## src/rtl/uart_tx_fifo_pkg.sv

```systemverilog
// Shared definitions for the uart_tx_fifo slice: FSM state encoding and default widths.
package uart_tx_fifo_pkg;

    localparam int NB_STATE    = 2;
    localparam int NB_DATA_DEF = 8;

    typedef enum logic [NB_STATE-1:0] {
        ST_IDLE      = 2'b01,
        ST_WAIT_DONE = 2'b10
    } state_e;

endpackage

```

## src/rtl/fifo_sync.sv

```systemverilog
// Synchronous FIFO with a combinational head read. Writes to a full FIFO and
// reads from an empty FIFO are ignored.
module fifo_sync
    import uart_tx_fifo_pkg::*;
#(
    parameter int NB_DATA = NB_DATA_DEF,
    parameter int NB_ADDR = 4
) (
    input  logic               clk,
    input  logic               i_rst,
    input  logic               i_wr,
    input  logic [NB_DATA-1:0] i_wdata,
    input  logic               i_rd,
    output logic [NB_DATA-1:0] o_rdata,
    output logic               o_full,
    output logic               o_empty,
    output logic [NB_ADDR:0]   o_count
);

    localparam int unsigned DEPTH = 2 ** NB_ADDR;
    localparam logic [NB_ADDR:0] FULL_CNT = {1'b1, {NB_ADDR{1'b0}}};

    logic [NB_DATA-1:0] mem_q [DEPTH];
    logic [NB_ADDR-1:0] wr_ptr_q, wr_ptr_d;
    logic [NB_ADDR-1:0] rd_ptr_q, rd_ptr_d;
    logic [NB_ADDR:0]   count_q, count_d;
    logic               wr_en, rd_en;

    always_comb begin
        o_full   = (count_q == FULL_CNT);
        o_empty  = (count_q == '0);
        o_count  = count_q;
        o_rdata  = mem_q[rd_ptr_q];
        wr_en    = i_wr && !o_full;
        rd_en    = i_rd && !o_empty;
        wr_ptr_d = wr_ptr_q;
        rd_ptr_d = rd_ptr_q;
        count_d  = count_q;
        // Pointers wrap naturally at NB_ADDR bits.
        if (wr_en) wr_ptr_d = wr_ptr_q + 1'b1;
        if (rd_en) rd_ptr_d = rd_ptr_q + 1'b1;
        if (wr_en && !rd_en) count_d = count_q + 1'b1;
        else if (rd_en && !wr_en) count_d = count_q - 1'b1;
    end

    always_ff @(posedge clk) begin
        if (i_rst) begin
            wr_ptr_q <= '0;
            rd_ptr_q <= '0;
            count_q  <= '0;
        end else begin
            wr_ptr_q <= wr_ptr_d;
            rd_ptr_q <= rd_ptr_d;
            count_q  <= count_d;
        end
    end

    always_ff @(posedge clk) begin
        if (!i_rst && wr_en) mem_q[wr_ptr_q] <= i_wdata;
    end

endmodule

```

## src/rtl/uart_tx_fifo.sv

```systemverilog
// Buffers bytes ahead of uart_tx and hands them over one at a time with a
// one-cycle start pulse, waiting for the done tick between bytes.
module uart_tx_fifo
    import uart_tx_fifo_pkg::*;
#(
    parameter int NB_DATA = NB_DATA_DEF,
    parameter int NB_ADDR = 4
) (
    input  logic               clk,
    input  logic               i_rst,
    input  logic               i_wr,
    input  logic [NB_DATA-1:0] i_wdata,
    output logic               o_full,
    output logic               o_empty,
    output logic [NB_ADDR:0]   o_count,
    output logic               o_overflow,
    input  logic               i_clr_ovf,
    output logic               o_tx_start,
    output logic [NB_DATA-1:0] o_tx_data,
    input  logic               i_tx_done,
    output logic               o_busy
);

    state_e             state_q, state_d;
    logic               tx_start_q, tx_start_d;
    logic [NB_DATA-1:0] tx_data_q, tx_data_d;
    logic               ovf_q, ovf_d;
    logic               pop;
    logic [NB_DATA-1:0] fifo_rdata;
    logic               fifo_full, fifo_empty;

    fifo_sync #(
        .NB_DATA (NB_DATA),
        .NB_ADDR (NB_ADDR)
    ) u_fifo (
        .clk     (clk),
        .i_rst   (i_rst),
        .i_wr    (i_wr),
        .i_wdata (i_wdata),
        .i_rd    (pop),
        .o_rdata (fifo_rdata),
        .o_full  (fifo_full),
        .o_empty (fifo_empty),
        .o_count (o_count)
    );

    always_ff @(posedge clk) begin
        if (i_rst) begin
            state_q    <= ST_IDLE;
            tx_start_q <= 1'b0;
            tx_data_q  <= '0;
            ovf_q      <= 1'b0;
        end else begin
            state_q    <= state_d;
            tx_start_q <= tx_start_d;
            tx_data_q  <= tx_data_d;
            ovf_q      <= ovf_d;
        end
    end

    always_comb begin
        state_d = ST_IDLE;
        case (state_q)
            ST_IDLE:      state_d = fifo_empty ? ST_IDLE : ST_WAIT_DONE;
            ST_WAIT_DONE: state_d = i_tx_done ? ST_IDLE : ST_WAIT_DONE;
            default:      state_d = ST_IDLE;
        endcase
    end

    always_comb begin
        pop = 1'b0;
        case (state_q)
            ST_IDLE: pop = !fifo_empty;
            default: pop = 1'b0;
        endcase
        tx_start_d = pop;
        tx_data_d  = pop ? fifo_rdata : tx_data_q;
        // A dropped write outranks a simultaneous clear.
        if (i_wr && fifo_full) ovf_d = 1'b1;
        else if (i_clr_ovf)    ovf_d = 1'b0;
        else                   ovf_d = ovf_q;
    end

    assign o_full     = fifo_full;
    assign o_empty    = fifo_empty;
    assign o_overflow = ovf_q;
    assign o_tx_start = tx_start_q;
    assign o_tx_data  = tx_data_q;
    assign o_busy     = !fifo_empty || (state_q == ST_WAIT_DONE);

endmodule
```

## config.mk

```make
export PLATFORM = ihp-sg13g2
export DESIGN_NAME = uart_tx_fifo
export DESIGN_NICKNAME = d
export VERILOG_FILES = /design/src/rtl/uart_tx_fifo_pkg.sv /design/src/rtl/fifo_sync.sv /design/src/rtl/uart_tx_fifo.sv
export SDC_FILE = /design/constraint.sdc
export NUM_CORES = 1
export LEC_CHECK = 0
export BUFFER_PORTS_ARGS = -buffer_cell sg13g2_buf_4
export CAP_MARGIN = 0
export CORE_AREA = 18 18 192 195
export CTS_BUF_LIST = sg13g2_buf_2 sg13g2_buf_4 sg13g2_buf_8
export CTS_CLUSTER_SIZE = 4
export DETAILED_ROUTE_END_ITERATION = 16
export DIE_AREA = 0 0 210 213
export PLACE_DENSITY_LB_ADDON = 0.08
export SYNTH_ARGS = -nofsm -noshare
export SYNTH_HDL_FRONTEND = slang
export SYNTH_SLANG_ARGS = --single-unit
```

## constraint.sdc

```tcl
create_clock -name clk -period 1.2 [get_ports clk]
set_input_delay 0.24 -clock clk [delete_from_list [all_inputs] [get_ports clk]]
set_output_delay 0.24 -clock clk [all_outputs]
set_load 0.01 [all_outputs]
```

* Word-level counts from Yosys, hierarchy flattened
Memories as Yosys holds them, arrays and structs flattened. A register that Yosys moved wholly into a read port is not among the register bits.
Index checks and enable logic that the tools add are counted.
** Storage, ports and cells
- Register bits after elaboration :: 17
- Memory bits (writable) :: 128
- Output and inout port bits :: 18
- Memories kept :: 1
** Operators by class
- Add/sub/neg operators :: 4
- Equal/unequal tests :: 3
- Mux-type cells :: 10
- Reduce and logical (&&, ||, !) cells :: 15
** Memory list
- u_fifo.mem_q :: words 16, width 8, rd ports 1, clocked after Yosys merged registers in 1, write ports 1, line fifo_sync.sv:23 : logic [NB_DATA-1:0] mem_q [DEPTH];
** Operators with widths (number)
- two-way mux 5 bit :: 2
- adder 4 x 1 -> 4 bit (second input constant) :: 2
- logical AND 1 bit :: 6
- adder 5 x 1 -> 5 bit (second input constant) :: 1
- == test 5 bit (second input constant) :: 1
- zero test 1 bit :: 5
- zero test 5 bit :: 1
- two-way mux 1 bit :: 5
- subtractor 5 x 1 -> 5 bit (second input constant) :: 1
- two-way mux 2 bit :: 2
- one-hot mux 2 bit (2 select lines) :: 1
- nonzero test 2 bit :: 2
- == test 2 x 1 -> 1 bit (second input constant) :: 1
- == test 2 bit (second input constant) :: 1
- logical OR 1 bit :: 1

* Logic depth before layout (Yosys ltp)
Gate-level depths: netlist of the first run.
- Depth in word-level cells :: 7
- Gate-level depth with buffers :: 8
- Mapped depth without buffers :: 5

* Modules after synthesis
Synthesis of the first run repeated with hierarchy kept, for this count alone.
** Unflattened totals
- Cell total of the unflattened synthesis :: 538
- Area, all modules :: 13796.0 µm²
** By module, submodules not included
- fifo_sync :: times used 1, cells an instance 487, area an instance 12778.2 µm², seq. area each 7103.4 µm²
- uart_tx_fifo :: times used 1, cells an instance 51, area an instance 1017.8 µm², seq. area each 587.9 µm²

* Worst setup path after synthesis of the first run
OpenSTA, ideal clock, no wires.
- Path type :: register to register
- From :: register u_fifo.count_q[0] (netlist: u_fifo.o_count[0])
- To :: memory u_fifo.mem_q[11][0] in the netlist's numbering
- Data arrival time :: 1.166 ns
- Data required time :: 1.078 ns
- Slack :: -0.088 ns
- Stages on the path, launching flop included :: 9
- Path buffers :: 3
- Clock period less this slack :: 1.288 ns
- Cells stage by stage :: dfrbpq_1 -> buf_8 -> or4_1 -> buf_2 -> o21ai_1 -> nor3_1 -> nand2_1 -> buf_2 -> mux2_1
** Between the ends
- Word-level cells in the longest chain between the ends :: 6
** Ends and longest elaborated chain
- start, declared :: line fifo_sync.sv:26 : logic [NB_ADDR:0] count_q, count_d;
- start signal, assigned :: line fifo_sync.sv:54 : count_q <= count_d;
- == test 5 bit :: line fifo_sync.sv:30 : o_full = (count_q == FULL_CNT);
- zero test 1 bit :: line fifo_sync.sv:34 : wr_en = i_wr && !o_full;
- logical AND 1 bit :: line fifo_sync.sv:34
- logical AND 1 bit :: line fifo_sync.sv:59 : if (!i_rst && wr_en) mem_q[wr_ptr_q] <= i_wdata;
- two-way mux 1 bit :: line fifo_sync.sv:59
- two-way mux 1 bit (not written as such) :: line fifo_sync.sv:59
- end, declared :: line fifo_sync.sv:23
No other way between the ends.

* Final worst setup path of the first run
- From :: register u_fifo.count_q[0] (netlist: u_fifo.o_count[0])
- To :: output port o_busy
** Between the ends
- Word-level cells in the longest chain between the ends :: 3
** Ends and longest elaborated chain
- zero test 5 bit :: line fifo_sync.sv:31 : o_empty = (count_q == '0);
- zero test 1 bit :: line uart_tx_fifo.sv:89 : assign o_busy = !fifo_empty || (state_q == ST_WAIT_DONE);
- logical OR 1 bit :: line uart_tx_fifo.sv:89
- end, declared :: line uart_tx_fifo.sv:21 : output logic o_busy
No other way between the ends.

==> qor.csv, run 1 <==
stage,metric,value,unit
timing,Clock Skew,0.00506,ns
critical_path,Worst EP arrival,1.04,ns
floorplanning,Die H,213,microns
run_status,failing checks,"max-fanout violations, negative setup slack",
timing,clock period minus worst slack,1.28,ns
hold_path,Hold Crit Depth,2,
global_route,vias in the first global route,5020,
critical_path,critical path class,reg -> out,
clock_network,total CTS buffers,49,
critical_path,Worst R2R End,u_fifo.mem_q[14][0],
pwr,Psw,3.13,mW
placed_design,post-placement cell count,732,
pwr,Static Leak,951,nW
floorplanning,die footprint,44700,sq um
global_route,initial antenna violation count,0,
job,max cap viols,0,
timing,Final setup viols,90,
synth,Yosys cell types,30,
run_status,status,"finished, violations left",
critical_path,reg2reg path depth,9,
critical_path,critical path's top delay family,simple AND/OR/NAND/NOR gates,
route,Metal4 wire length,407,microns
final_layout,diode count,0,
timing,max_slew headroom,91.8,%
synth,Post-Syn Area,13100,sq um
final_layout,NumNets Final,825,
route,DRC Markers,0,
clock_network,root buf cell,buf_8,
synth,Gate Count Post-Synth,515,
route,post-DR vias/cell,5.64,
clock_network,CTS tree,built,
critical_path,WP buf/inv,2,
route,DRT Pass-1 Iters,6,
placed_design,placed cell area,15200,sq um
hold_path,worst min-delay path class,in -> reg,
clock_network,H-tree levels,5,
pwr,switching share of power,19.6,%
synth,post-synth top area cell,dfrbpq_1,
placed_design,Post-DP HPWL,17600,microns
critical_path,startpoint types,flip-flop,
placed_design,gpl congestion,0.466,
floorplanning,Die X,210,microns
pwr,PD cells,941,nW/um^2
route,DR iter-0 viols,162,
clock_network,Worst-Skew Late Latency,0.30,ns
global_route,total track usage,7.46,%
final_layout,post-route cell area,16900,sq um
pwr,combinational power share,20.9,%
placed_design,Port Buffers,30,
timing,Slew Limit Fails,0,
final_layout,Final Util,56.1,%
timing,worst setup margin,-0.0824,ns
timing,RSZ-0062 raised after global routing,yes,
route,Final ANT Viol Nets,0,
route,Detail Route Metal3 WL,11000,microns
global_route,maximum number of pins on one net before global-route repair,17,
route,routed length per instance,29.7,microns
critical_path,worst-path fanout max,4,
pwr,Clk pwr share,28.7,%
critical_path,cells along the critical path,or4_1 > buf_8 > nor2_2 > nand2_2 > buf_4,
pwr,Pwr Total,16.0,mW
floorplanning,Core Rows,46,
hold_path,hold path endpoint,u_fifo.mem_q[4][7],
timing,period utilization,107,%
clock_network,Clock Path Buffers,3,
floorplanning,n_taps,0,
pwr,Seq pwr share,50.4,%
final_layout,share of cells above drive strength 1,20.0,%
critical_path,Slowest cell on crit path,or4_1,
timing,max-fanout violation count,1,
timing,final hold viol count,0,
final_layout,Filler cells,1555,
timing,Max Clock Freq,780,MHz
critical_path,r2r startpoint,u_fifo.o_count[0],
global_route,Congestion Overflow GR,0,
synth,most instantiated cells after synthesis,"dfrbpq_1, mux2_1, mux4_1",
synth,Synth Flop Type,dfrbpq_1,
global_route,first-pass GRT wire length,37100,microns
synth,Post-Syn Area per Cell,25.5,sq um
floorplanning,core area,30200,sq um
critical_path,CP required,0.96,ns
floorplanning,Ports,31,
timing,Worst Max-Slew Pin Slew,0.205,ns
synth,post-synth top area share,57.1,%
final_layout,Finished Layout Cells,817,
route,wire length on Metal2,12800,microns
final_layout,Area Growth Syn to Fin,29.1,%
route,final WL,24200,microns
pwr,Internal Power,12.8,mW
synth,warnings from Yosys,1,
synth,post-synthesis sequential area ratio,57.1,%
synth,synth top area cells,"dfrbpq_1, mux2_1, mux4_1",
synth,most frequent cell after synthesis,dfrbpq_1,
clock_network,Post-CTS Hold Buffers,0,
route,Vias,4607,
critical_path,flop-to-flop setup slack,-0.08,ns
synth,"flops & latches, synth",153,
pwr,peak supply drop,0.0104,V
critical_path,"slowest stage delay, CP",0.23,ns
clock_network,Clock transition at path regs,0.03,ns
floorplanning,initial core utilization,43.5,%
hold_path,Worst Hold Launch,i_wdata[7],
critical_path,Crit. End Element,output pin,
clock_network,Sinks on Clock Net,153,
## power by group through the flow
| stage | Combinational, mW | Sequential, mW | Clock, mW |
|---|---|---|---|
| final | 3.34 | 8.05 | 4.57 |
| after global routing | 3.61 | 8.10 | 4.85 |
| after CTS | 3.08 | 8.05 | 4.63 |
| after detailed placement | 2.95 | 8.11 | 0 |
| after global placement | 2.92 | 8.09 | 0 |
| after floorplan | 2.02 | 8.06 | 0 |
## repair_timing
| action | 4_1_cts | 5_1_grt |
|---|---|---|
| pin swaps | 5 | 7 |
| resized for setup | 21 | 32 |
| setup endpoints to repair | 66 | 147 |
| setup buffers | 11 | 18 |
## worst register-to-register path: cells and delay by family, from the launching register on
kind            cells  stage delay (ns)
buf+inv             4             0.38
mux                 1             0.17
flops               1             0.19
compound gates      1             0.12
simple gates        3             0.30
## through the flow
stage                     setup slack [ns]  TNS (ns)  hold slack, ns
after detailed placement            -0.110     -3.32           0.298
after floorplan                    -0.0430     -1.69           0.299
after global placement             -0.0659     -1.78           0.291
after CTS                          -0.0826     -1.23           0.125
after global routing                -0.164    -13.23           0.122
final                              -0.0824     -2.69           0.148
## sequential cells by signal (all words and copies together), names as in the netlist
name and flops:
u_fifo.wr_ptr_q 4, u_fifo.rd_ptr_q 4, u_fifo.mem_q 128, o_overflow 1, u_fifo.o_count 5, o_tx_data 8
o_tx_start 1, state_q 2
## layer usage
layer | GRT usage (%) | vias up | part of all wire, %
Metal1 | - | 2469 | -
Metal2 | 18.3 | 2097 | 53
Metal5 | 0 | - | 0
Metal4 | 0 | 0 | 1.7
Metal3 | 12.3 | 41 | 45
## cell type report
cell class / instances / area (sq um) / share of cell area [%]
sequential: 153 / 7500 / 44.3
multi-input combinational: 298 / 5150 / 30.4
timing repair buffer: 153 / 1960 / 11.6
clock buffer: 49 / 1160 / 6.82
tie: 153 / 1110 / 6.55
clock inverter: 7 / 38.1 / 0.225
inverter: 4 / 21.8 / 0.128
## placed cells by master, fill, tap and decap left out, types with 10 or more instances in the layout
cell type,n
mux2_1,130
mux4_1,40
buf_2,21
buf_8,80
nor2_1,22
dfrbpq_1,148
buf_1,67
tiehi,153
nand2_1,22
a21oi_1,10
inv_1,11
buf_4,32
## logic make-up (layout without fill, tap and decap cells)
| group | Yosys count | in the layout | synth area share (%) |
|---|---|---|---|
| muxes | 170 | 170 | 29.6 |
| DFF | 153 | 153 | 57.1 |
| and+or+nand+nor | 92 | 92 | 5.80 |
| buffers and inverters | 63 | 213 | 4.34 |
| AOI/OAI and AO/OA | 25 | 25 | 1.92 |
| xor gates and xnor gates | 11 | 11 | 1.22 |
| other | 1 | 153 | 0.0553 |
## worst max-delay path by stage
stage / start / to / slack [ns] / depth (start not counted)
global placement: i_rst / u_fifo.mem_q[1][4] / -0.07 / 6
finish: u_fifo.o_count[0] / o_busy / -0.08 / 5
CTS: u_fifo.o_count[0] / o_busy / -0.08 / 5
floorplan: u_fifo.o_count[2] / u_fifo.mem_q[15][7] / -0.04 / 8
detailed placement: u_fifo.o_count[2] / u_fifo.mem_q[1][2] / -0.11 / 5
global route: u_fifo.o_count[0] / u_fifo.mem_q[1][5] / -0.16 / 9
No activity file was read; power rests on OpenSTA's default activity.
==> inputs of run 2 (changes only) <==
==> constraint.sdc (replaced) <==
create_clock -name clk -period 1.55 [get_ports clk]
set_input_delay 0.31 -clock clk [delete_from_list [all_inputs] [get_ports clk]]
set_output_delay 0.31 -clock clk [all_outputs]
set_load 0.01 [all_outputs]
==> run 2 against run 1 <==
  * The flow finishes with violations (max-fanout violations)
  * Global-route usage decreased by 0.43 points
  * Die area unchanged
  * Setup slack improved by 0.22 ns
  * Total power decreased by 25%
  * Sequential power decreased by 22%
  * Largest cell class unchanged
  * Largest power group unchanged
==> qor.csv, run 2 (synthesis gave the netlist of run 1 again) <==
stage,metric,value,unit,change
floorplanning,n_taps,0,,unchanged
run_status,failing checks,max-fanout violations,,
timing,Hold Slack,0.211,ns,+0.0623 ns
floorplanning,die footprint,44700,sq um,unchanged
global_route,initial antenna violation count,0,,unchanged
timing,clock period minus worst slack,1.42,ns,
route,final WL,22900,microns,-5.6%
route,post-DR vias/cell,5.84,,+3.5%
critical_path,critical path class,reg -> reg,,
timing,max_slew headroom,85.9,%,-6.0 points
route,DR iter-0 viols,159,,-1.9%
pwr,PD cells,745,nW/um^2,-21%
clock_network,Clock transition at path regs,0.03,ns,about the same
global_route,vias in the first global route,4948,,-1.4%
floorplanning,core area,30200,sq um,unchanged
global_route,maximum number of pins on one net before global-route repair,17,,unchanged
clock_network,H-tree levels,5,,unchanged
timing,max-fanout violation count,1,,unchanged
final_layout,NumNets Final,774,,-6.2%
floorplanning,Die H,213,microns,unchanged
clock_network,total CTS buffers,49,,unchanged
final_layout,Filler cells,1575,,+1.3%
hold_path,Hold Crit Depth,2,,unchanged
critical_path,Slowest cell on crit path,dfrbpq_1,,
critical_path,cells along the critical path,or4_1 > o21ai_1 > buf_1 > nor4_1 > buf_4 > mux2_1,,
clock_network,Worst-Skew Late Latency,0.31,ns,about the same
final_layout,diode count,0,,unchanged
route,routed length per instance,29.9,microns,+0.65%
clock_network,postcts setup bufs,0,,-11
clock_network,root buf cell,buf_8,,
critical_path,"slowest stage delay, CP",0.28,ns,+0.05 ns
timing,Slew Limit Fails,0,,unchanged
timing,RSZ-0062 raised after global routing,no,,
clock_network,Clock Path Buffers,3,,unchanged
floorplanning,Core Rows,46,,unchanged
hold_path,Worst Hold Launch,i_wdata[7],,
critical_path,worst-path fanout max,8,,+4
clock_network,Post-CTS Hold Buffers,0,,unchanged
final_layout,max reg flops,128,,unchanged
pwr,peak supply drop,0.00753,V,-27%
placed_design,Port Buffers,30,,unchanged
route,DRT Pass-1 Iters,4,,-2
pwr,Static Leak,997,nW,+4.8%
clock_network,Sinks on Clock Net,153,,unchanged
final_layout,share of cells above drive strength 1,13.3,%,-6.6 points
critical_path,CP required,1.73,ns,+0.77 ns
timing,Final setup viols,0,,-100%
global_route,total track usage,7.02,%,-0.43 points
critical_path,crit path to,u_fifo.mem_q[2][3],,
critical_path,startpoint types,flip-flop,,
job,max cap viols,0,,unchanged
clock_network,CTS tree,built,,
final_layout,"commonest cells after routing, fill and taps aside","dfrbpq_1, tiehi, mux2_1",,
timing,period utilization,91.4,%,
final_layout,Reg with most FFs,u_fifo.mem_q,,
final_layout,Area Growth Syn to Fin,21.9,%,
hold_path,worst min-delay path class,in -> reg,,
critical_path,Crit. End Element,flip-flop,,
timing,final hold viol count,0,,unchanged
route,Final ANT Viol Nets,0,,unchanged
timing,Clock Skew,0.00602,ns,+0.000954 ns
clock_network,post-CTS sizing,0,,-100%
placed_design,gpl congestion,0.483,,+3.8%
run_status,status,"finished, violations left",,
floorplanning,Ports,31,,unchanged
critical_path,r2r startpoint,u_fifo.o_count[2],,
floorplanning,Die X,210,microns,unchanged
critical_path,flop-to-flop setup slack,0.13,ns,+0.22 ns
timing,Worst Max-Slew Pin Slew,0.354,ns,+0.149 ns
global_route,first-pass GRT wire length,35100,microns,-5.2%
placed_design,Post-DP HPWL,16600,microns,-6.1%
critical_path,reg2reg path depth,6,,-3
timing,total negative slack,0,ns,+2.69 ns
route,DRC Markers,0,,unchanged
critical_path,Worst R2R End,u_fifo.mem_q[2][3],,
route,Vias,4471,,-3.0%
timing,Max Clock Freq,706,MHz,
critical_path,Worst EP arrival,1.60,ns,+0.56 ns
global_route,Congestion Overflow GR,0,,unchanged
critical_path,crit path launch,u_fifo.o_count[2],,
floorplanning,initial core utilization,43.5,%,unchanged
[run 2: cell types whose count changed in the layout (fill, tap and decap cells not counted), moves of 3 or more]
cell,before,now
buf_8,80,53
nor2_1,22,30
nand2_1,22,29
buf_4,32,35
nand2_2,8,1
dfrbpq_1,148,153
buf_2,21,9
dfrbpq_2,5,0
nor2_2,8,0
buf_1,67,53
[run 2: final cells by class]
cell class | instances | area (sq um) | share of cell area, %
clock buffer | 49 | 1160 | 7.22
clock inverter | 7 | 38.1 | 0.238
inverter | 4 | 21.8 | 0.136
multi-input combinational | 298 | 5070 | 31.7
sequential | 153 | 7500 | 46.8
tie | 153 | 1110 | 6.94
timing repair buffer | 102 | 1110 | 6.96
[run 2: where the power goes]
group,internal [mW],switching (mW)
combinational,1.23,0.893
sequential,6.05,0.211
clock,2.32,1.22
total,9.60,2.33
[run 2: critical path: cells and delay by family, from the launching register on]
family	cells	cell delay, ns
DFF	1	0.28
and+or+nand+nor	2	0.37
muxes	1	0.18
AOI/OAI and AO/OA	1	0.13
buffers and inverters	2	0.34
[run 2: worst min path at each step]
stage,to,slack (ns)
after floorplan,u_fifo.mem_q[10][0],0.30
after global placement,o_tx_data[7],0.29
after detailed placement,o_tx_data[3],0.29
after CTS,u_fifo.mem_q[0][7],0.20
after global routing,u_fifo.mem_q[0][7],0.19
final,u_fifo.mem_q[0][7],0.21
[run 2: metrics by stage]
step | setup WS [ns] | cells | util, % | instance area [sq um] | total power, mW
CTS | 0.00228 | 766 | 52.9 | 16000 | 12.0
finish | 0.133 | 766 | 53.0 | 16000 | 11.9
global route | 0.00155 | 766 | 53.0 | 16000 | 12.3
floorplan | 0.262 | 667 | - | 14200 | 7.79
global placement | 0.0547 | 710 | 49.0 | 14800 | 8.39
detailed placement | 0.0289 | 710 | 49.0 | 14800 | 8.42
[run 2: per-layer routing]
metal	vias to the layer above	GRT usage (%)	wire length (microns)
Metal2	2070	16.4	11500
Metal4	0	0.0801	318
Metal1	2354	-	-
Metal3	47	12.1	11000
Metal5	-	0	0
==> inputs of run 3 (changes only) <==
--- a/config.mk
+++ b/config.mk
@@ -13,6 +13,7 @@
 export DETAILED_ROUTE_END_ITERATION = 16
 export DIE_AREA = 0 0 210 213
 export PLACE_DENSITY_LB_ADDON = 0.08
+export REMOVE_ABC_BUFFERS = 1
 export SYNTH_ARGS = -nofsm -noshare
 export SYNTH_HDL_FRONTEND = slang
 export SYNTH_SLANG_ARGS = --single-unit
==> run 3 against run 2 <==
  * The flow still finishes with violations (max-fanout violations)
  * Hold slack improved by 0.011 ns
  * Sequential power is essentially flat
  * Die area unchanged
  * Critical endpoint is now o_full
==> qor.csv, run 3 (synthesis gave the netlist of run 1 again) <==
stage,metric,value,unit,change
run_status,status,"finished, violations left",,
run_status,failing checks,max-fanout violations,,
timing,worst setup margin,0.114,ns,-0.0192 ns
critical_path,Slowest cell on crit path,or4_1,,
floorplanning,die footprint,44700,sq um,unchanged
global_route,vias in the first global route,4884,,-1.3%
floorplanning,core area,30200,sq um,unchanged
timing,Max Clock Freq,696,MHz,-1.3%
timing,max_slew headroom,84.3,%,-1.6 points
final_layout,diode count,0,,unchanged
route,DRT Pass-1 Iters,4,,unchanged
pwr,PD cells,744,nW/um^2,-0.21%
route,final WL,22700,microns,-0.57%
timing,Clock Skew,0.00516,ns,-0.000855 ns
critical_path,startpoint types,flip-flop,,
floorplanning,Ports,31,,unchanged
placed_design,Port Buffers,30,,unchanged
timing,period utilization,92.7,%,+1.2 points
pwr,Pwr Total,11.9,mW,about the same
floorplanning,Core Rows,46,,unchanged
timing,Slew Limit Fails,0,,unchanged
clock_network,Sinks on Clock Net,153,,unchanged
route,DRC Markers,0,,unchanged
critical_path,Crit. End Element,output pin,,
clock_network,total CTS buffers,49,,unchanged
final_layout,NumNets Final,774,,unchanged
job,max cap viols,0,,unchanged
final_layout,Register Area,7500,sq um,unchanged
clock_network,Post-CTS Hold Buffers,0,,unchanged
floorplanning,n_taps,0,,unchanged
final_layout,"commonest cells after routing, fill and taps aside","dfrbpq_1, tiehi, mux2_1",,
global_route,Congestion Overflow GR,0,,unchanged
pwr,Static Leak,992,nW,-0.50%
timing,Hold Slack,0.222,ns,+0.0113 ns
final_layout,Finished Layout Cells,766,,unchanged
critical_path,critical path class,reg -> out,,
timing,RSZ-0062 raised after global routing,yes,,
final_layout,share of cells above drive strength 1,13.8,%,+0.52 points
timing,clock period minus worst slack,1.44,ns,+0.0192 ns
global_route,first-pass GRT wire length,34900,microns,-0.76%
placed_design,Post-DP HPWL,16900,microns,+2.0%
placed_design,post-placement cell count,710,,unchanged
global_route,total track usage,7.06,%,+0.037 points
route,routed length per instance,29.7,microns,-0.57%
clock_network,Clock Path Buffers,3,,unchanged
clock_network,CTS tree,built,,
final_layout,multi-input logic area,5060,sq um,-0.14%
timing,max-fanout violation count,1,,unchanged
final_layout,Final Util,53.1,%,+0.096 points
pwr,peak supply drop,0.00580,V,-23%
clock_network,H-tree levels,5,,unchanged
floorplanning,Die H,213,microns,unchanged
clock_network,Clock transition at path regs,0.02,ns,about the same
hold_path,worst min-delay path class,in -> reg,,
final_layout,Filler cells,1586,,+0.70%
critical_path,"slowest stage delay, CP",0.24,ns,-0.04 ns
floorplanning,initial core utilization,43.5,%,unchanged
floorplanning,Die X,210,microns,unchanged
final_layout,max reg flops,128,,unchanged
final_layout,Area Growth Syn to Fin,22.1,%,
route,DR iter-0 viols,177,,+11%
route,Final ANT Viol Nets,0,,unchanged
placed_design,DP Worst Slack,0.125,ns,+0.0966 ns
timing,final hold viol count,0,,unchanged
route,Vias,4418,,-1.2%
critical_path,cells along the critical path,or4_1 > buf_1 > nor2_1 > buf_4,,
clock_network,root buf cell,buf_8,,
critical_path,CP required,1.24,ns,-0.49 ns
global_route,initial antenna violation count,0,,unchanged
critical_path,Worst EP arrival,1.13,ns,-0.47 ns
critical_path,flop-to-flop setup slack,0.12,ns,about the same
timing,Worst Max-Slew Pin Slew,0.395,ns,+0.0403 ns
route,post-DR vias/cell,5.77,,-1.2%
global_route,maximum number of pins on one net before global-route repair,17,,unchanged
timing,Final setup viols,0,,unchanged
final_layout,Reg with most FFs,u_fifo.mem_q,,
critical_path,worst-path fanout max,6,,-2
placed_design,gpl congestion,0.474,,-1.8%
clock_network,Worst-Skew Late Latency,0.30,ns,about the same
[run 3: area by class of cell]
cell class | instances | area share [%]
tie | 153 | 6.93
sequential | 153 | 46.8
timing repair buffer | 102 | 7.18
inverter | 4 | 0.136
clock inverter | 7 | 0.238
clock buffer | 49 | 7.21
multi-input combinational | 298 | 31.6
[run 3: per-stage QoR]
step                TNS, ns  area [sq um]
finish                    0         16000
global route        -0.0801         16000
CTS                       0         16000
detailed placement        0         14800
global placement          0         14800
floorplan             -3.33         13700
[run 3: worst paths after layout]
path	depth (start not counted)	start	to
worst max register to register	6	u_fifo.o_count[0]	u_fifo.mem_q[3][1]
worst max-delay path	4	u_fifo.o_count[0]	o_full
worst min register to register	2	o_tx_data[6]	o_tx_data[6]
worst min-delay path	2	i_wdata[5]	u_fifo.mem_q[6][5]
[run 3: worst max-delay path: cells and delay by family (launching register included)]
kind,cells,cell delay (ns)
flops,1,0.23
simple gates,2,0.34
buf+inv,2,0.25
[run 3: repair_timing]
action / in CTS / in global routing
setup buffers: 0 / 0
endpoints found under the setup margin: 0 / 12
hold endpoints to repair: 0 / 0
gates resized for setup: 0 / 1
[run 3: per-layer routing]
metal / vias up / wire length [microns] / track usage (%)
Metal3: 40 / 10600 / 11.7
Metal1: 2356 / - / -
Metal5: - / 0 / 0
Metal4: 0 / 142 / 0
Metal2: 2022 / 12000 / 17.2
[run 3: power by group]
group,switching [mW],internal [mW]
clock,1.20,2.32
combinational,0.880,1.25
sequential,0.217,6.05
